**config.mk**
```make
export PLATFORM = asap7
export DESIGN_NAME = wb_port_arbiter_flat
export DESIGN_NICKNAME = d
export VERILOG_FILES = /design/src/rtl/cpu19_pkg.sv /design/src/rtl/wb_port_arbiter_if.sv /design/src/rtl/wb_hold_fifo.sv /design/src/rtl/wb_port_arbiter.sv /design/src/flat_wrapper.sv
export SDC_FILE = /design/constraint.sdc
export NUM_CORES = 1
export LEC_CHECK = 0
export ABC_AREA = 1
export ABC_CLOCK_PERIOD_IN_PS = 520
export BUFFER_PORTS_ARGS = -buffer_cell BUFx2_ASAP7_75t_R
export CORE_ASPECT_RATIO = 1.1
export CORE_MARGIN = 1
export CORE_UTILIZATION = 35
export CORNER = TC
export CTS_CLUSTER_DIAMETER = 50
export DETAILED_ROUTE_END_ITERATION = 8
export PLACE_DENSITY_LB_ADDON = 0.1
export SLEW_MARGIN = 10
export SYNTH_ARGS = -nofsm -noshare
export SYNTH_HDL_FRONTEND = slang
export SYNTH_SLANG_ARGS = --single-unit
export TNS_END_PERCENT = 1
```
**constraint.sdc**
```tcl
# times in ps, capacitances in fF
create_clock -name clk -period 520 [get_ports clk]
set_input_delay 0 -clock clk [delete_from_list [all_inputs] [get_ports clk]]
set_output_delay 0 -clock clk [all_outputs]
set_load 2 [all_outputs]
```
**src/rtl/cpu19_pkg.sv**
```systemverilog
// Shared types and widths for the 19-bit CPU register-file write path.
// Holds the write-request and LU holding-entry types plus the pipeline writeback data mux.
package cpu19_pkg;

  localparam int DATA_W         = 19;
  localparam int RADDR_W        = 3;
  localparam int FIFO_DEPTH_DEF = 2;
  localparam int STARVE_MAX_DEF = 4;

  typedef logic [RADDR_W-1:0] rf_addr_t;
  typedef logic [DATA_W-1:0]  rf_data_t;

  typedef struct packed {
    logic     we;
    rf_addr_t waddr;
    rf_data_t wdata;
  } wb_req_t;

  typedef struct packed {
    rf_addr_t rd;
    rf_data_t data;
  } lu_entry_t;

  function automatic rf_data_t sel_wb_data(input logic memtoreg,
                                           input rf_data_t rdata,
                                           input rf_data_t alu_out);
    return memtoreg ? rdata : alu_out;
  endfunction

endpackage

```
**src/rtl/wb_port_arbiter_if.sv**
```systemverilog
// Bundle of the MEM/WB writeback, long-latency-unit and register-file write signals.
// master = upstream pipeline/LU/regfile side, slave = the arbiter.
interface wb_port_arbiter_if;
  import cpu19_pkg::*;

  logic     wb_regwrite;
  logic     wb_memtoreg;
  rf_data_t wb_rdata;
  rf_data_t wb_out;
  rf_addr_t wb_rd;

  logic     lu_valid;
  rf_data_t lu_data;
  rf_addr_t lu_rd;
  logic     lu_ready;

  logic     pipe_stall;

  logic     rf_we;
  rf_addr_t rf_waddr;
  rf_data_t rf_wdata;

  modport master (
    output wb_regwrite, wb_memtoreg, wb_rdata, wb_out, wb_rd,
    output lu_valid, lu_data, lu_rd,
    input  lu_ready, pipe_stall,
    input  rf_we, rf_waddr, rf_wdata
  );

  modport slave (
    input  wb_regwrite, wb_memtoreg, wb_rdata, wb_out, wb_rd,
    input  lu_valid, lu_data, lu_rd,
    output lu_ready, pipe_stall,
    output rf_we, rf_waddr, rf_wdata
  );

endinterface

```
**src/rtl/wb_hold_fifo.sv**
```systemverilog
// Small holding FIFO for long-latency-unit results awaiting the register-file write port.
// DEPTH must be a power of two (>=2) so the pointers wrap by natural overflow.
module wb_hold_fifo
  import cpu19_pkg::*;
#(
  parameter int DEPTH = 2
) (
  input  logic                   clk,
  input  logic                   rst_n,
  input  logic                   push,
  input  logic                   pop,
  input  lu_entry_t              din,
  output lu_entry_t              dout,
  output logic                   full,
  output logic                   empty,
  output logic [$clog2(DEPTH):0] count
);

  localparam int PTR_W = $clog2(DEPTH);
  localparam int CNT_W = PTR_W + 1;

  lu_entry_t        mem [DEPTH];
  logic [PTR_W-1:0] wr_ptr;
  logic [PTR_W-1:0] rd_ptr;
  logic             do_push;
  logic             do_pop;

  // Full is judged on the registered count only, so a same-cycle pop never frees a slot early.
  assign full    = (count == CNT_W'(DEPTH));
  assign empty   = (count == '0);
  assign do_push = push && !full;
  assign do_pop  = pop && !empty;
  assign dout    = mem[rd_ptr];

  always_ff @(posedge clk) begin
    if (!rst_n) begin
      wr_ptr <= '0;
      rd_ptr <= '0;
      count  <= '0;
    end else begin
      if (do_push) wr_ptr <= wr_ptr + PTR_W'(1);
      if (do_pop)  rd_ptr <= rd_ptr + PTR_W'(1);
      case ({do_push, do_pop})
        2'b10:   count <= count + CNT_W'(1);
        2'b01:   count <= count - CNT_W'(1);
        default: count <= count;
      endcase
    end
  end

  always_ff @(posedge clk) begin
    if (do_push) mem[wr_ptr] <= din;
  end

endmodule

```
**src/rtl/wb_port_arbiter.sv**
```systemverilog
// Register-file write-port arbiter: pipeline writeback has priority, LU results drain from a FIFO.
// Optional starvation guard (pipe_stall) is built only when WB_ARB_STARVE_GUARD_EN is defined.
module wb_port_arbiter
  import cpu19_pkg::*;
#(
  parameter int FIFO_DEPTH = FIFO_DEPTH_DEF,
  parameter int STARVE_MAX = STARVE_MAX_DEF
) (
  input logic              clk,
  input logic              rst_n,
  wb_port_arbiter_if.slave bus
);

  lu_entry_t                  lu_in;
  lu_entry_t                  head;
  logic                       fifo_full;
  logic                       fifo_empty;
  logic [$clog2(FIFO_DEPTH):0] fifo_count;
  logic                       push;
  logic                       pop;
  logic                       stall;
  logic                       pipe_req;
  rf_data_t                   pipe_data;
  wb_req_t                    next_req;
  wb_req_t                    rf_q;

  assign lu_in     = '{rd: bus.lu_rd, data: bus.lu_data};
  assign push      = bus.lu_valid && !fifo_full;
  assign pipe_req  = bus.wb_regwrite && !stall;
  assign pop       = !pipe_req && !fifo_empty;
  assign pipe_data = sel_wb_data(bus.wb_memtoreg, bus.wb_rdata, bus.wb_out);

  wb_hold_fifo #(.DEPTH(FIFO_DEPTH)) u_hold_fifo (
    .clk   (clk),
    .rst_n (rst_n),
    .push  (push),
    .pop   (pop),
    .din   (lu_in),
    .dout  (head),
    .full  (fifo_full),
    .empty (fifo_empty),
    .count (fifo_count)
  );

`ifdef WB_ARB_STARVE_GUARD_EN
  localparam int SC_W = $clog2(STARVE_MAX + 1);

  logic [SC_W-1:0] starve_cnt;

  // Counts how long the FIFO head has been passed over; saturates so the stall stays asserted.
  always_ff @(posedge clk) begin
    if (!rst_n) begin
      starve_cnt <= '0;
    end else if (fifo_empty || pop) begin
      starve_cnt <= '0;
    end else if (starve_cnt != SC_W'(STARVE_MAX)) begin
      starve_cnt <= starve_cnt + SC_W'(1);
    end
  end

  assign stall = (fifo_count != '0) && (starve_cnt == SC_W'(STARVE_MAX));
`else
  logic unused_count;

  assign stall        = 1'b0;
  assign unused_count = ^fifo_count;
`endif

  // Address/data hold their last value when nothing is granted; only the enable drops.
  always_comb begin
    next_req    = rf_q;
    next_req.we = 1'b0;
    if (pipe_req) begin
      next_req = '{we: 1'b1, waddr: bus.wb_rd, wdata: pipe_data};
    end else if (!fifo_empty) begin
      next_req = '{we: 1'b1, waddr: head.rd, wdata: head.data};
    end
  end

  always_ff @(posedge clk) begin
    if (!rst_n) begin
      rf_q <= '0;
    end else begin
      rf_q <= next_req;
    end
  end

  assign bus.lu_ready   = !fifo_full;
  assign bus.pipe_stall = stall;
  assign bus.rf_we      = rf_q.we;
  assign bus.rf_waddr   = rf_q.waddr;
  assign bus.rf_wdata   = rf_q.wdata;

endmodule

```
**src/flat_wrapper.sv**
```systemverilog
// flat-port wrapper written by rule: the top's interface ports become plain ports
module wb_port_arbiter_flat import cpu19_pkg::*;
#(
  parameter int FIFO_DEPTH = FIFO_DEPTH_DEF,
  parameter int STARVE_MAX = STARVE_MAX_DEF
)
  (clk, rst_n, bus_wb_regwrite, bus_wb_memtoreg, bus_wb_rdata, bus_wb_out, bus_wb_rd, bus_lu_valid, bus_lu_data, bus_lu_rd, bus_lu_ready, bus_pipe_stall, bus_rf_we, bus_rf_waddr, bus_rf_wdata);
  wb_port_arbiter_if bus_i ();
  input logic clk;
  input logic rst_n;
  input wire logic [$bits(bus_i.wb_regwrite)-1:0] bus_wb_regwrite;
  input wire logic [$bits(bus_i.wb_memtoreg)-1:0] bus_wb_memtoreg;
  input wire logic [$bits(bus_i.wb_rdata)-1:0] bus_wb_rdata;
  input wire logic [$bits(bus_i.wb_out)-1:0] bus_wb_out;
  input wire logic [$bits(bus_i.wb_rd)-1:0] bus_wb_rd;
  input wire logic [$bits(bus_i.lu_valid)-1:0] bus_lu_valid;
  input wire logic [$bits(bus_i.lu_data)-1:0] bus_lu_data;
  input wire logic [$bits(bus_i.lu_rd)-1:0] bus_lu_rd;
  output wire logic [$bits(bus_i.lu_ready)-1:0] bus_lu_ready;
  output wire logic [$bits(bus_i.pipe_stall)-1:0] bus_pipe_stall;
  output wire logic [$bits(bus_i.rf_we)-1:0] bus_rf_we;
  output wire logic [$bits(bus_i.rf_waddr)-1:0] bus_rf_waddr;
  output wire logic [$bits(bus_i.rf_wdata)-1:0] bus_rf_wdata;
  assign bus_i.wb_regwrite = bus_wb_regwrite;
  assign bus_i.wb_memtoreg = bus_wb_memtoreg;
  assign bus_i.wb_rdata = bus_wb_rdata;
  assign bus_i.wb_out = bus_wb_out;
  assign bus_i.wb_rd = bus_wb_rd;
  assign bus_i.lu_valid = bus_lu_valid;
  assign bus_i.lu_data = bus_lu_data;
  assign bus_i.lu_rd = bus_lu_rd;
  assign bus_lu_ready = bus_i.lu_ready;
  assign bus_pipe_stall = bus_i.pipe_stall;
  assign bus_rf_we = bus_i.rf_we;
  assign bus_rf_waddr = bus_i.rf_waddr;
  assign bus_rf_wdata = bus_i.rf_wdata;
  wb_port_arbiter #(.FIFO_DEPTH(FIFO_DEPTH), .STARVE_MAX(STARVE_MAX)) u_core (.clk(clk), .rst_n(rst_n), .bus(bus_i));
endmodule
```
## Word level (Yosys, flattened, before mapping)

Memory sizes are Yosys's and may differ from the RTL's. A register that Yosys moved wholly into a read port is not among the register bits.
Cells that the tools add are included.

| storage, ports and cells | value |
|---|---|
| bits in writable memories | 44 |
| word-level logic and storage cells | 32 |
| output and inout port bits | 25 |
| register bits after elaboration | 27 |
| input bits | 68 |
| memories kept | 1 |

Memories:

| name | depth | width | rd ports | clocked after Yosys merged registers in | write ports | RTL line | text |
|---|---|---|---|---|---|---|---|
| u_core.u_hold_fifo.mem | 2 | 22 | 1 | 1 | 1 | wb_hold_fifo.sv:22 | `lu_entry_t mem [DEPTH];` |

| operators by class | value |
|---|---|
| eq/ne operators | 4 |
| reduce and logical (&&, ||, !) cells | 9 |
| multiplexer cells | 8 |
| $add $sub $neg | 4 |

Operators with widths:

| operator | count |
|---|---|
| 23-bit two-way mux | 2 |
| 19-bit two-way mux | 1 |
| 2-bit equality test, second input constant | 2 |
| 1-bit logical AND | 4 |
| 1-bit two-way mux | 4 |
| 2-bit one-hot mux with 2 select lines | 1 |
| 1-bit zero test | 3 |
| 1-bit adder, second input constant | 2 |
| 2-bit by 1-bit adder with 2-bit output, second input constant | 1 |
| 2-bit by 1-bit equality test with 1-bit output, second input constant | 1 |
| 2-bit zero test | 1 |
| 2-bit != test, second input constant | 1 |
| 2-bit nonzero test | 1 |
| 2-bit by 1-bit subtractor with 2-bit output, second input constant | 1 |

## Depth between registers and ports, before layout

Gate-level depths: netlist (run 1).

| depth | value |
|---|---|
| depth in word-level cells | 6 |
| gate-level depth with buffers | 7 |

## Modules after synthesis

Synthesis (run 1) repeated with hierarchy kept, for this count alone.

| unflattened totals | value |
|---|---|
| cells, all modules | 498 |
| area total of the unflattened synthesis | 62.111 um2 |

By module, submodules not included:

| module | sequential area each (um2) | cells an instance | area each (um2) | times used |
|---|---|---|---|---|
| wb_hold_fifo | 14.288 | 243 | 32.018 | 1 |
| wb_port_arbiter | 6.707 | 255 | 30.093 | 1 |

## Worst setup path before layout (run 1)

No wires, ideal clock.

| path | value |
|---|---|
| kind | reg-to-reg |
| start | register u_core.u_hold_fifo.count[0] |
| end | memory u_core.u_hold_fifo.mem[0][10] in the netlist's numbering |
| clock period less this slack | 221.0 ps |
| required time | 499.7 ps |
| arrival | 200.8 ps |
| path buffers | 2 |
| setup slack | 299.0 ps |
| stages on the path, launching flop included | 8 |
| cells stage by stage | DFFHQNx1 -> INVx2 -> OA21x2 -> BUFx6f -> NAND2x2 -> BUFx4f -> NAND2x1 -> NAND2x2 |

| between the ends | value |
|---|---|
| word-level cells in the longest chain between the ends | 6 |

Ends and longest elaborated chain:

| what | RTL line | text |
|---|---|---|
| from (decl) | wb_hold_fifo.sv:16 | `output logic [$clog2(DEPTH):0] count` |
| from (signal assigned) | wb_hold_fifo.sv:44 | `2'b10: count <= count + CNT_W'(1);` |
| from (signal assigned) | wb_hold_fifo.sv:45 | `2'b01: count <= count - CNT_W'(1);` |
| from (signal assigned) | wb_hold_fifo.sv:46 | `default: count <= count;` |
| 2-bit equality test * | wb_hold_fifo.sv:29 | `assign full = (count == CNT_W'(DEPTH));` |
| 1-bit zero test * | wb_hold_fifo.sv:31, wb_port_arbiter.sv:28 |  |
| 1-bit logical AND | wb_port_arbiter.sv:28 | `assign push = bus.lu_valid && !fifo_full;` |
| 1-bit logical AND * | wb_hold_fifo.sv:31 | `assign do_push = push && !full;` |
| 1-bit two-way mux * | wb_hold_fifo.sv:52 | `if (do_push) mem[wr_ptr] <= din;` |
| 1-bit two-way mux (implied by the code) * | wb_hold_fifo.sv:52 |  |
| to (decl) | wb_hold_fifo.sv:22 |  |

Mark *: on every way between the ends. The rest lies on a longest branch, timed or not.

## Worst setup path in the final report (run 1)

| path | value |
|---|---|
| start | register u_core.u_hold_fifo.wr_ptr |
| end | memory u_core.u_hold_fifo.mem[0][3] in the netlist's numbering |

RTL lines:

| what | RTL line | text |
|---|---|---|
| from (decl) | wb_hold_fifo.sv:23 | `logic [PTR_W-1:0] wr_ptr;` |
| from (signal assigned) | wb_hold_fifo.sv:41 | `if (do_push) wr_ptr <= wr_ptr + PTR_W'(1);` |

Straight into the memory's write port.

==> results of run 1 <==
## layer usage
layer | vias up | routed length (um) | part of all wire | track usage
M7 | - | 0 | 0 | 0
M4 | 48 | 69 | 0.057 | 0.0141
M2 | 2317 | 535 | 0.44 | 0.160
M1 | 2006 | - | - | -
M6 | 0 | 0 | 0 | 0
M3 | 171 | 553 | 0.46 | 0.128
M5 | 0 | 48 | 0.040 | 0.0280
## layout make-up
class                           count  area, um2
Sequential cell                    72       21.0
Inverter                           64       2.87
Timing Repair Buffer              270       19.7
Tie cell                            1     0.0437
Fill cell                         942       85.7
Clock buffer                       13       1.47
Tap cell                          100       2.92
Multi-Input combinational cell    335       33.2
## worst max-delay path by stage
stage | start | to | slack, ps | depth (start not counted)
after floorplan | u_core.u_hold_fifo.count[0] | u_core.u_hold_fifo.mem[0][10] | 299 | 7
after global placement | u_core.u_hold_fifo.wr_ptr | u_core.u_hold_fifo.mem[0][14] | 226 | 4
after detailed placement | u_core.u_hold_fifo.wr_ptr | u_core.u_hold_fifo.mem[0][14] | 219 | 4
after CTS | u_core.u_hold_fifo.wr_ptr | u_core.u_hold_fifo.mem[0][14] | 206 | 5
after global routing | u_core.u_hold_fifo.wr_ptr | u_core.u_hold_fifo.mem[0][13] | 196 | 5
final | u_core.u_hold_fifo.wr_ptr | u_core.u_hold_fifo.mem[0][3] | 208 | 5
## logic make-up (layout without fill, tap and decap cells)
logic type,Yosys count,count (layout),share of synthesized area
AND/OR/NAND/NOR,239,239,0.382
AO/OA/AOI/OAI,94,94,0.170
buffers and inverters,90,347,0.0895
flip-flops,72,72,0.352
XOR/XNOR,2,2,0.00538
other,1,1,0.000734
## worst register-to-register path: cells and delay by family, from the launching register on
kind / cells / stage delay (ps)
and+or+nand+nor: 3 / 134
buffers and inverters: 2 / 100
DFF: 1 / 74
## registers in the layout, indices dropped and copies added, names as in the netlist, named ones only
name	cells
u_core.u_hold_fifo.mem	44
u_core.bus.rf_waddr	3
u_core.u_hold_fifo.rd_ptr	1
u_core.bus.rf_wdata	19
u_core.u_hold_fifo.count	2
u_core.u_hold_fifo.wr_ptr	1
u_core.bus.rf_we	1
## through the flow
step                cell area [um2]  setup slack [ps]  utilization  hold slack, ps  cells
finish                         81.3               208        0.487            5.95    855
global route                   81.3               196        0.487            3.16    855
CTS                            78.6               206        0.471           -21.9    818
detailed placement             67.1               219        0.402            29.2    667
global placement               67.1               226        0.402            28.4    667
floorplan                      59.6               299            -            2.87    498
## cell usage in the layout, fill, tap and decap left out
| cell type | instances |
|---|---|
| NAND2x2 | 30 |
| BUFx10 | 2 |
| AOI21x1 | 42 |
| BUFx2 | 268 |
| BUFx3 | 4 |
| INVx3 | 1 |
| BUFx4 | 9 |
| NOR2x2 | 2 |
| TIELOx1 | 1 |
| AO21x1 | 27 |
| OA21x2 | 2 |
| INVx2 | 3 |
| AND2x2 | 4 |
| INVx1 | 60 |
| NAND2x1 | 145 |
| DFFHQNx1 | 72 |
| XOR2x2 | 2 |
| NOR2x1 | 58 |
| OAI21x1 | 23 |
## timing repair
item                      CTS  global route
hold endpoints to repair   71            11
hold buffers              138            37
setup buffers               0             0
## power groups by stage
stage,Combinational (mW),Sequential (mW),Clock [mW]
after detailed placement,0.139,0.222,0
after floorplan,0.118,0.220,0
after global placement,0.139,0.222,0
after CTS,0.159,0.216,0.107
after global routing,0.173,0.217,0.112
final,0.163,0.216,0.104
## cell usage after synthesis
library cell	n	share of area
NOR2x1	58	0.085
DFFHQNx1	72	0.35
NOR2x2	2	0.0049
INVx3	1	0.0012
NAND2x2	30	0.073
BUFx2	11	0.013
BUFx3	8	0.012
INVx2	3	0.0029
AOI21x1	42	0.082
INVx1	60	0.044
BUFx6f	5	0.012
AO21x1	27	0.040
TIELOx1	1	0.00073
OA21x2	2	0.0034
AND2x2	4	0.0059
NAND2x1	145	0.21
BUFx4f	2	0.0039
XOR2x2	2	0.0054
OAI21x1	23	0.045
==> flow_summary_export.csv, run 1 <==
group,metric,value,unit
run_status,status,"finished clean",
setup_path,worstPathCellList,"INVx1 -> NOR2x2 -> NAND2x1 -> BUFx2 -> NAND2x1",
floorplanning,top_level_ports,93,
setup_path,rr_startpoint,"u_core.u_hold_fifo.wr_ptr",
setup_path,start_kind,"flip-flop",
cells_and_area,area.growth.synth_to_final,36.3,%
route,wirelength,1210,um
sta,skew,4.05,ps
clock_network,clkSlewWorstSetupHoldPaths,22,ps
logic_synthesis,synth_cells,498,
pwr,p_per_area,5950,nW/um2
logic_synthesis,postSynthAreaPerCell,0.120,um2
sta,period_minus_slack,312,ps
pwr,p_total,0.483,mW
pwr,leakagePower,64.3,nW
global_route,grt_use_total,0.0676,
floorplanning,rows,50,
setup_path,crit_fanout,22,
logic_synthesis,yosysWarnings,1,
clock_network,ctsResizeCount,0,
route,wire_per_inst,1.41,um
global_route,grt_max_degree,28,
pwr,p_seq_frac,0.446,
route,antenna_left,0,
sta,drv_slew,0,
sta,worst_slew_pin_slew,167,ps
worst_hold_path,worstHoldStart,"bus_lu_valid",
sta,grt_setup_unrepaired,"no",
setup_path,cp.arrival,369,ps
placed_design,hpwl,837,um
clock_network,clock_latency,62,ps
pwr,peakVddDrop,1.33,mV
flow_run,maxCapViolations,0,
setup_path,worstReg2RegEnd,"u_core.u_hold_fifo.mem[0][3]",
worst_hold_path,hp-class,"in2reg",
worst_hold_path,hold_depth,5,
pwr,switchingPower,0.157,mW
floorplanning,initial_utilization,0.357,
pwr,sw_frac_of_total,0.325,
sta,fin_setup_tns,0,ps
setup_path,r2r_slack,208,ps
pwr,p_comb_frac,0.338,
setup_path,path_buf_inv,2,
setup_path,crit_slowest_cell,"NOR2x2",
cells_and_area,layout-drive-gt1-share,0.433,
clock_network,h-tree-depth,3,
setup_path,critPathCaptureType,"flip-flop",
sta,finalCritPeriodShare,0.601,
setup_path,r2r_cells,5,
setup_path,crit_type,"reg2reg",
placed_design,place_congestion,0.542,
logic_synthesis,post_synth_num_cell_types,19,
pwr,clkPwrFrac,0.216,
global_route,grt-ovfl-total,0,
global_route,grt_first_pass_wirelength,1970,um
clock_network,cts_root_buf,"BUFx4",
clock_network,numCtsBuffers,9,
floorplanning,die_width,14.4,um
clock_network,cts_tree,"built",
route,num_vias,4542,
logic_synthesis,ys_seq_elements,72,
route,drt_iter0_markers,45,
clock_network,cts_buffer_depth,2,
worst_hold_path,holdPathEnd,"u_core.u_hold_fifo.wr_ptr",
pwr,p_int,0.326,mW
route,avgViaCountPerCell,5.31,
setup_path,critical-path-max-stage-delay,92,ps
sta,slew_headroom,0.479,
cells_and_area,nets,821,
sta,max_freq,3200,MHz
sta,setup_viol,0,
sta,hold_viol_final,0,
cells_and_area,num_antenna_cells,0,
global_route,grt_pass1_vias,4374,
logic_synthesis,ys_seq_area_frac,0.352,
floorplanning,die_area,227,um2
setup_path,cp.required,577,ps
logic_synthesis,syn_nets,566,
clock_network,cts.sinks,72,
logic_synthesis,syn_area,59.6,um2
setup_path,cp_top_family,"simple AND/OR/NAND/NOR gates",
setup_path,crit_top_cell,"NAND2x1",
floorplanning,die_h,15.7,um
route,drc_errors,0,
route,drtPass1Iterations,4,
floorplanning,core,167,um2
placed_design,portBuffers,91,
Note: power is estimated with default switching activity, not from simulation.
==> run 2: changes to the inputs <==
--- a/config.mk
+++ b/config.mk
@@ -6,7 +6,7 @@
 export NUM_CORES = 1
 export LEC_CHECK = 0
 export ABC_AREA = 1
-export ABC_CLOCK_PERIOD_IN_PS = 520
+export ABC_CLOCK_PERIOD_IN_PS = 280
 export BUFFER_PORTS_ARGS = -buffer_cell BUFx2_ASAP7_75t_R
 export CORE_ASPECT_RATIO = 1.1
 export CORE_MARGIN = 1
==> constraint.sdc (replaced) <==
# times in ps, capacitances in fF
create_clock -name clk -period 280 [get_ports clk]
set_input_delay 0 -clock clk [delete_from_list [all_inputs] [get_ports clk]]
set_output_delay 0 -clock clk [all_outputs]
set_load 2 [all_outputs]
==> run 2 against run 1 <==
Die area unchanged. Routed wire length increased by 2.2%. Sequential power is 84% higher. Fmax is 28% higher. Critical path depth rose by 3. Non-clock buffer count is 13 higher. Clock skew shrank 0.22 ps. Clock power up 79%. Largest cell class unchanged. Power grew 86%. Hold slack better by 0.42 ps.
==> flow_summary_export.csv, run 2 (synthesized netlist as in run 1, its figures left out) <==
group,metric,value,unit
placed_design,portBuffers,91,
setup_path,r2r_cells,8,
clock_network,cts_buffer_depth,2,
setup_path,cp_top_family,"simple AND/OR/NAND/NOR gates",
sta,max_freq,4100,MHz
run_status,status,"finished clean",
clock_network,cts_root_buf,"BUFx4",
route,drtPass1Iterations,2,
worst_hold_path,worstHoldStart,"rst_n",
cells_and_area,layout-drive-gt1-share,0.444,
sta,finalCritPeriodShare,0.871,
route,wirelength,1230,um
cells_and_area,fillers,939,
clock_network,ctsResizeCount,0,
global_route,grt_first_pass_wirelength,2050,um
global_route,grt-ovfl-total,0,
cells_and_area,num_antenna_cells,0,
cells_and_area,largest_register_ffs,44,
route,routed-wl-m4,70,um
route,m2Wirelength,569,um
sta,skew,3.83,ps
setup_path,r2r_slack,36,ps
cells_and_area,final-instance-count-excl-fill,870,
route,antenna_left,0,
pwr,p_comb_frac,0.349,
setup_path,cp.required,331,ps
route,drt_iter0_markers,55,
sta,setup_viol,0,
sta,worst_slew_pin_slew,104,ps
route,m3_length,548,um
setup_path,crit_type,"reg2reg",
sta,drv_slew,0,
pwr,sw_frac_of_total,0.329,
clock_network,numCtsBuffers,9,
setup_path,critical-path-max-stage-delay,73,ps
pwr,switchingPower,0.296,mW
pwr,clkPwrFrac,0.207,
clock_network,holdBufCountCts,141,
setup_path,start_kind,"flip-flop",
sta,period_minus_slack,244,ps
floorplanning,die_area,227,um2
route,wire_per_inst,1.42,um
setup_path,path_buf_inv,3,
sta,slew_headroom,0.675,
setup_path,worstReg2RegEnd,"u_core.u_hold_fifo.mem[0][10]",
floorplanning,top_level_ports,93,
clock_network,h-tree-depth,3,
clock_network,cts_tree,"built",
setup_path,crit_slowest_cell,"DFFHQNx1",
route,drc_errors,0,
pwr,p_per_area,10900,nW/um2
setup_path,crit_fanout,10,
cells_and_area,nets,834,
floorplanning,initial_utilization,0.357,
global_route,grt_use_total,0.0698,
route,num_vias,4581,
floorplanning,die_h,15.7,um
pwr,p_int,0.602,mW
floorplanning,rows,50,
worst_hold_path,holdPathEnd,"u_core.bus.rf_wdata[16]",
placed_design,placed_cells,677,
sta,grt_setup_unrepaired,"no",
placed_design,hpwl,886,um
setup_path,cp.arrival,295,ps
flow_run,maxCapViolations,0,
global_route,grt_max_degree,27,
placed_design,place_congestion,0.564,
clock_network,postCtsSetupBuffers,0,
worst_hold_path,hp-class,"in2reg",
clock_network,clock_latency,63,ps
setup_path,crit_top_cell,"NAND2x2",
pwr,p_seq_frac,0.443,
clock_network,clkSlewWorstSetupHoldPaths,22,ps
floorplanning,core,167,um2
route,avgViaCountPerCell,5.27,
pwr,leakagePower,66.3,nW
worst_hold_path,hold_depth,4,
setup_path,critPathCaptureType,"flip-flop",
cells_and_area,layout_common_cells,"BUFx2 (273), NAND2x1 (145), DFFHQNx1 (72), INVx1 (60), NOR2x1 (58)",
floorplanning,die_width,14.4,um
sta,fin_setup_tns,0,ps
pwr,p_total,0.897,mW
sta,hold_viol_final,0,
cells_and_area,final_common_cell,"BUFx2",
cells_and_area,fin_util,0.495,
setup_path,rr_startpoint,"u_core.u_hold_fifo.count[1]",
clock_network,cts.sinks,72,
pwr,peakVddDrop,2.55,mV
cells_and_area,area.growth.synth_to_final,38.7,%
global_route,grt_pass1_vias,4491,
cells_and_area,regMostFlops,"u_core.u_hold_fifo.mem",
setup_path,worstPathCellList,"INVx3 -> NAND2x2 -> NAND2x2 -> NOR2x2 -> BUFx6f -> NAND2x1 -> BUFx2 -> NAND2x2",
-- run 2: cell count changes in the layout (fill, tap and decap cells not counted) --
cell    previous run  this run
BUFx3              4         8
BUFx4f             0         2
BUFx2            268       273
BUFx6f             0         6
BUFx10             2         0
-- run 2: power by group through the flow --
stage | logic [mW] | registers (mW) | clock network (mW)
after floorplan | 0.219 | 0.409 | 0
after global placement | 0.267 | 0.410 | 0
after detailed placement | 0.268 | 0.411 | 0
after CTS | 0.306 | 0.398 | 0.190
after global routing | 0.333 | 0.400 | 0.199
final | 0.314 | 0.398 | 0.186
-- run 2: worst max path at each step --
stage | from | to | slack [ps] | cells after the start
6_report | u_core.u_hold_fifo.count[1] | u_core.u_hold_fifo.mem[0][10] | 36 | 8
5_1_grt | u_core.u_hold_fifo.count[1] | u_core.u_hold_fifo.mem[0][14] | 24 | 8
4_1_cts | u_core.u_hold_fifo.count[1] | u_core.bus.rf_wdata[2] | 35 | 8
3_5_place_dp | u_core.u_hold_fifo.count[1] | u_core.u_hold_fifo.mem[0][10] | 47 | 7
3_3_place_gp | u_core.u_hold_fifo.count[1] | u_core.u_hold_fifo.mem[0][21] | 50 | 7
2_1_floorplan | u_core.u_hold_fifo.count[0] | u_core.u_hold_fifo.mem[0][10] | 59 | 7
-- run 2: cell type report --
cell class,count,area [um2],share of cell area
inverters,64,2.87,0.0347
tie cells,1,0.0437,0.000529
well taps,100,2.92,0.0353
repair buffers,283,21.2,0.256
clock buffers,15,1.44,0.0175
multi-input cells,335,33.2,0.402
flip-flops and latches,72,21.0,0.254
-- run 2: metrics by stage --
step           instance area (um2)  setup WS [ps]  hold WS (ps)
6_report                      82.7           36.0          6.37
5_1_grt                       82.7           23.6          5.20
4_1_cts                       80.0           34.8         -22.3
3_5_place_dp                  68.3           46.9          29.4
3_3_place_gp                  68.3           50.3          29.0
2_1_floorplan                 59.6           59.0          2.87
-- run 2: layer usage --
| layer | vias to the layer above | GRT usage | part of all wire |
|---|---|---|---|
| M7 | - | 0 | 0 |
| M6 | 0 | 0 | 0 |
| M5 | 0 | 0.0254 | 0.036 |
| M4 | 50 | 0.0170 | 0.057 |
| M3 | 145 | 0.128 | 0.44 |
| M2 | 2352 | 0.171 | 0.46 |
| M1 | 2034 | - | - |
-- run 2: worst reg2reg max path, delay by kind of cell, from the launching register on --
| kind | cells | stage delay, ps |
|---|---|---|
| buffers and inverters | 3 | 69 |
| flip-flops | 1 | 73 |
| AND/OR/NAND/NOR | 5 | 92 |
==> run 3: changes to the inputs <==
--- a/config.mk
+++ b/config.mk
@@ -10,7 +10,7 @@
 export BUFFER_PORTS_ARGS = -buffer_cell BUFx2_ASAP7_75t_R
 export CORE_ASPECT_RATIO = 1.1
 export CORE_MARGIN = 1
-export CORE_UTILIZATION = 35
+export CORE_UTILIZATION = 45
 export CORNER = TC
 export CTS_CLUSTER_DIAMETER = 50
 export DETAILED_ROUTE_END_ITERATION = 8
==> run 3 against run 2 <==
Flip-flop and latch count unchanged. Critical endpoint is now u_core.bus.rf_wdata[3]. Non-clock buffer count increased by 2. Clock-buffer cell count decreased by 1. Critical path type unchanged. Routed wire length decreased by 4.5%.
==> flow_summary_export.csv, run 3 (synthesized netlist as in run 1, its figures left out) <==
group,metric,value,unit
route,avgViaCountPerCell,5.40,
clock_network,h-tree-depth,3,
cells_and_area,layout-drive-gt1-share,0.445,
setup_path,crit_fanout,13,
cells_and_area,regMostFlops,"u_core.u_hold_fifo.mem",
sta,fin_setup_tns,0,ps
pwr,leakagePower,66.5,nW
setup_path,cp.arrival,306,ps
placed_design,place_congestion,0.507,
placed_design,portBuffers,91,
sta,grt_setup_unrepaired,"no",
sta,whs,3.15,ps
floorplanning,rows,44,
route,drc_errors,0,
setup_path,crit_type,"reg2reg",
cells_and_area,fin_util,0.636,
global_route,grt_first_pass_wirelength,1930,um
route,wirelength,1180,um
floorplanning,top_level_ports,93,
global_route,grt-ovfl-total,0,
sta,setup_viol,0,
route,antenna_left,0,
placed_design,placed_cell_area,67.9,um2
sta,drv_slew,0,
setup_path,rr_startpoint,"u_core.u_hold_fifo.count[1]",
clock_network,cts_tree,"built",
worst_hold_path,worstHoldStart,"bus_wb_regwrite",
cells_and_area,multi_input_area,33.2,um2
route,num_vias,4642,
worst_hold_path,hp-class,"in2reg",
sta,slew_headroom,0.671,
pwr,peakVddDrop,4.12,mV
cells_and_area,largest_register_ffs,44,
cells_and_area,final_area,82.4,um2
route,drtPass1Iterations,3,
sta,max_freq,3950,MHz
floorplanning,die_h,14.1,um
global_route,grt_max_degree,24,
flow_run,maxCapViolations,0,
sta,skew,3.12,ps
run_status,status,"finished clean",
floorplanning,core,130,um2
setup_path,start_kind,"flip-flop",
route,drt_iter0_markers,48,
clock_network,ctsResizeCount,0,
cells_and_area,layout_common_cells,"BUFx2 (273), NAND2x1 (145), DFFHQNx1 (72), INVx1 (60), NOR2x1 (58)",
floorplanning,initial_utilization,0.460,
setup_path,critPathLaunch,"u_core.u_hold_fifo.count[1]",
sta,worst_slew_pin_slew,105,ps
clock_network,clkSlewWorstSetupHoldPaths,21,ps
global_route,grt_use_total,0.0817,
route,wire_per_inst,1.37,um
sta,worst_slack,27.1,ps
placed_design,hpwl,819,um
cells_and_area,seq_area,21.0,um2
setup_path,critPathCaptureType,"flip-flop",
clock_network,cts.sinks,72,
cells_and_area,area.growth.synth_to_final,38.2,%
sta,finalCritPeriodShare,0.903,
global_route,grt_pass1_vias,4484,
clock_network,postCtsSetupBuffers,0,
cells_and_area,nets,836,
setup_path,cp.required,333,ps
pwr,p_per_area,10900,nW/um2
clock_network,numCtsBuffers,9,
clock_network,cts_buffer_depth,2,
sta,period_minus_slack,253,ps
placed_design,pre_cts_ws,50.0,ps
clock_network,cts_root_buf,"BUFx4",
cells_and_area,fillers,771,
floorplanning,die_width,13.0,um
cells_and_area,num_antenna_cells,0,
cells_and_area,final_common_cell,"BUFx2",
sta,hold_viol_final,0,
clock_network,clock_latency,62,ps
floorplanning,die_area,183,um2
run 3: area by class of cell:
cell class              count  share of cell area
well taps                  88              0.0311
repair buffers            285               0.258
tie cells                   1            0.000531
multi-input cells         335               0.403
inverters                  64              0.0349
clock buffers              14              0.0177
flip-flops and latches     72               0.255
run 3: worst paths after layout:
check	slack (ps)	endpoint	depth (start not counted)
setup / recovery	27	u_core.bus.rf_wdata[3]	8
hold / removal	3	u_core.u_hold_fifo.count[0]	4
setup reg to reg	27	u_core.bus.rf_wdata[3]	8
hold reg to reg	65	u_core.u_hold_fifo.mem[1][0]	2
run 3: stage by stage:
stage                     power (mW)  cells
after floorplan                0.628    498
after global placement         0.675    666
after detailed placement       0.677    666
after CTS                      0.893    819
after global routing           0.932    859
final                          0.898    859
run 3: worst max-delay path: stages, from the launching register on:
cell and delay, ps:
DFFHQNx1 71, NAND2x1 29, INVx1 14, NOR2x1 18
BUFx3 40, AOI21x1 17, BUFx2 22, AOI21x1 11
BUFx2 21
run 3: report_power, final:
group	internal [mW]	switching, mW	total [mW]
clock	0.0896	0.0980	0.188
combinational	0.139	0.173	0.312
sequential	0.378	0.0208	0.399
total	0.607	0.292	0.898
run 3: repair_timing:
| action | CTS | global route |
|---|---|---|
| endpoints found under the hold margin | 71 | 12 |
| setup endpoints to repair | 0 | 0 |
| hold buffers | 139 | 40 |
run 3: metal layers:
| metal | track usage | wire [um] | share of wire |
|---|---|---|---|
| M4 | 0.0274 | 87 | 0.074 |
| M3 | 0.158 | 554 | 0.47 |
| M5 | 0.0309 | 43 | 0.037 |
| M6 | 0 | 0 | 0 |
| M2 | 0.183 | 492 | 0.42 |
| M7 | 0 | 0 | 0 |
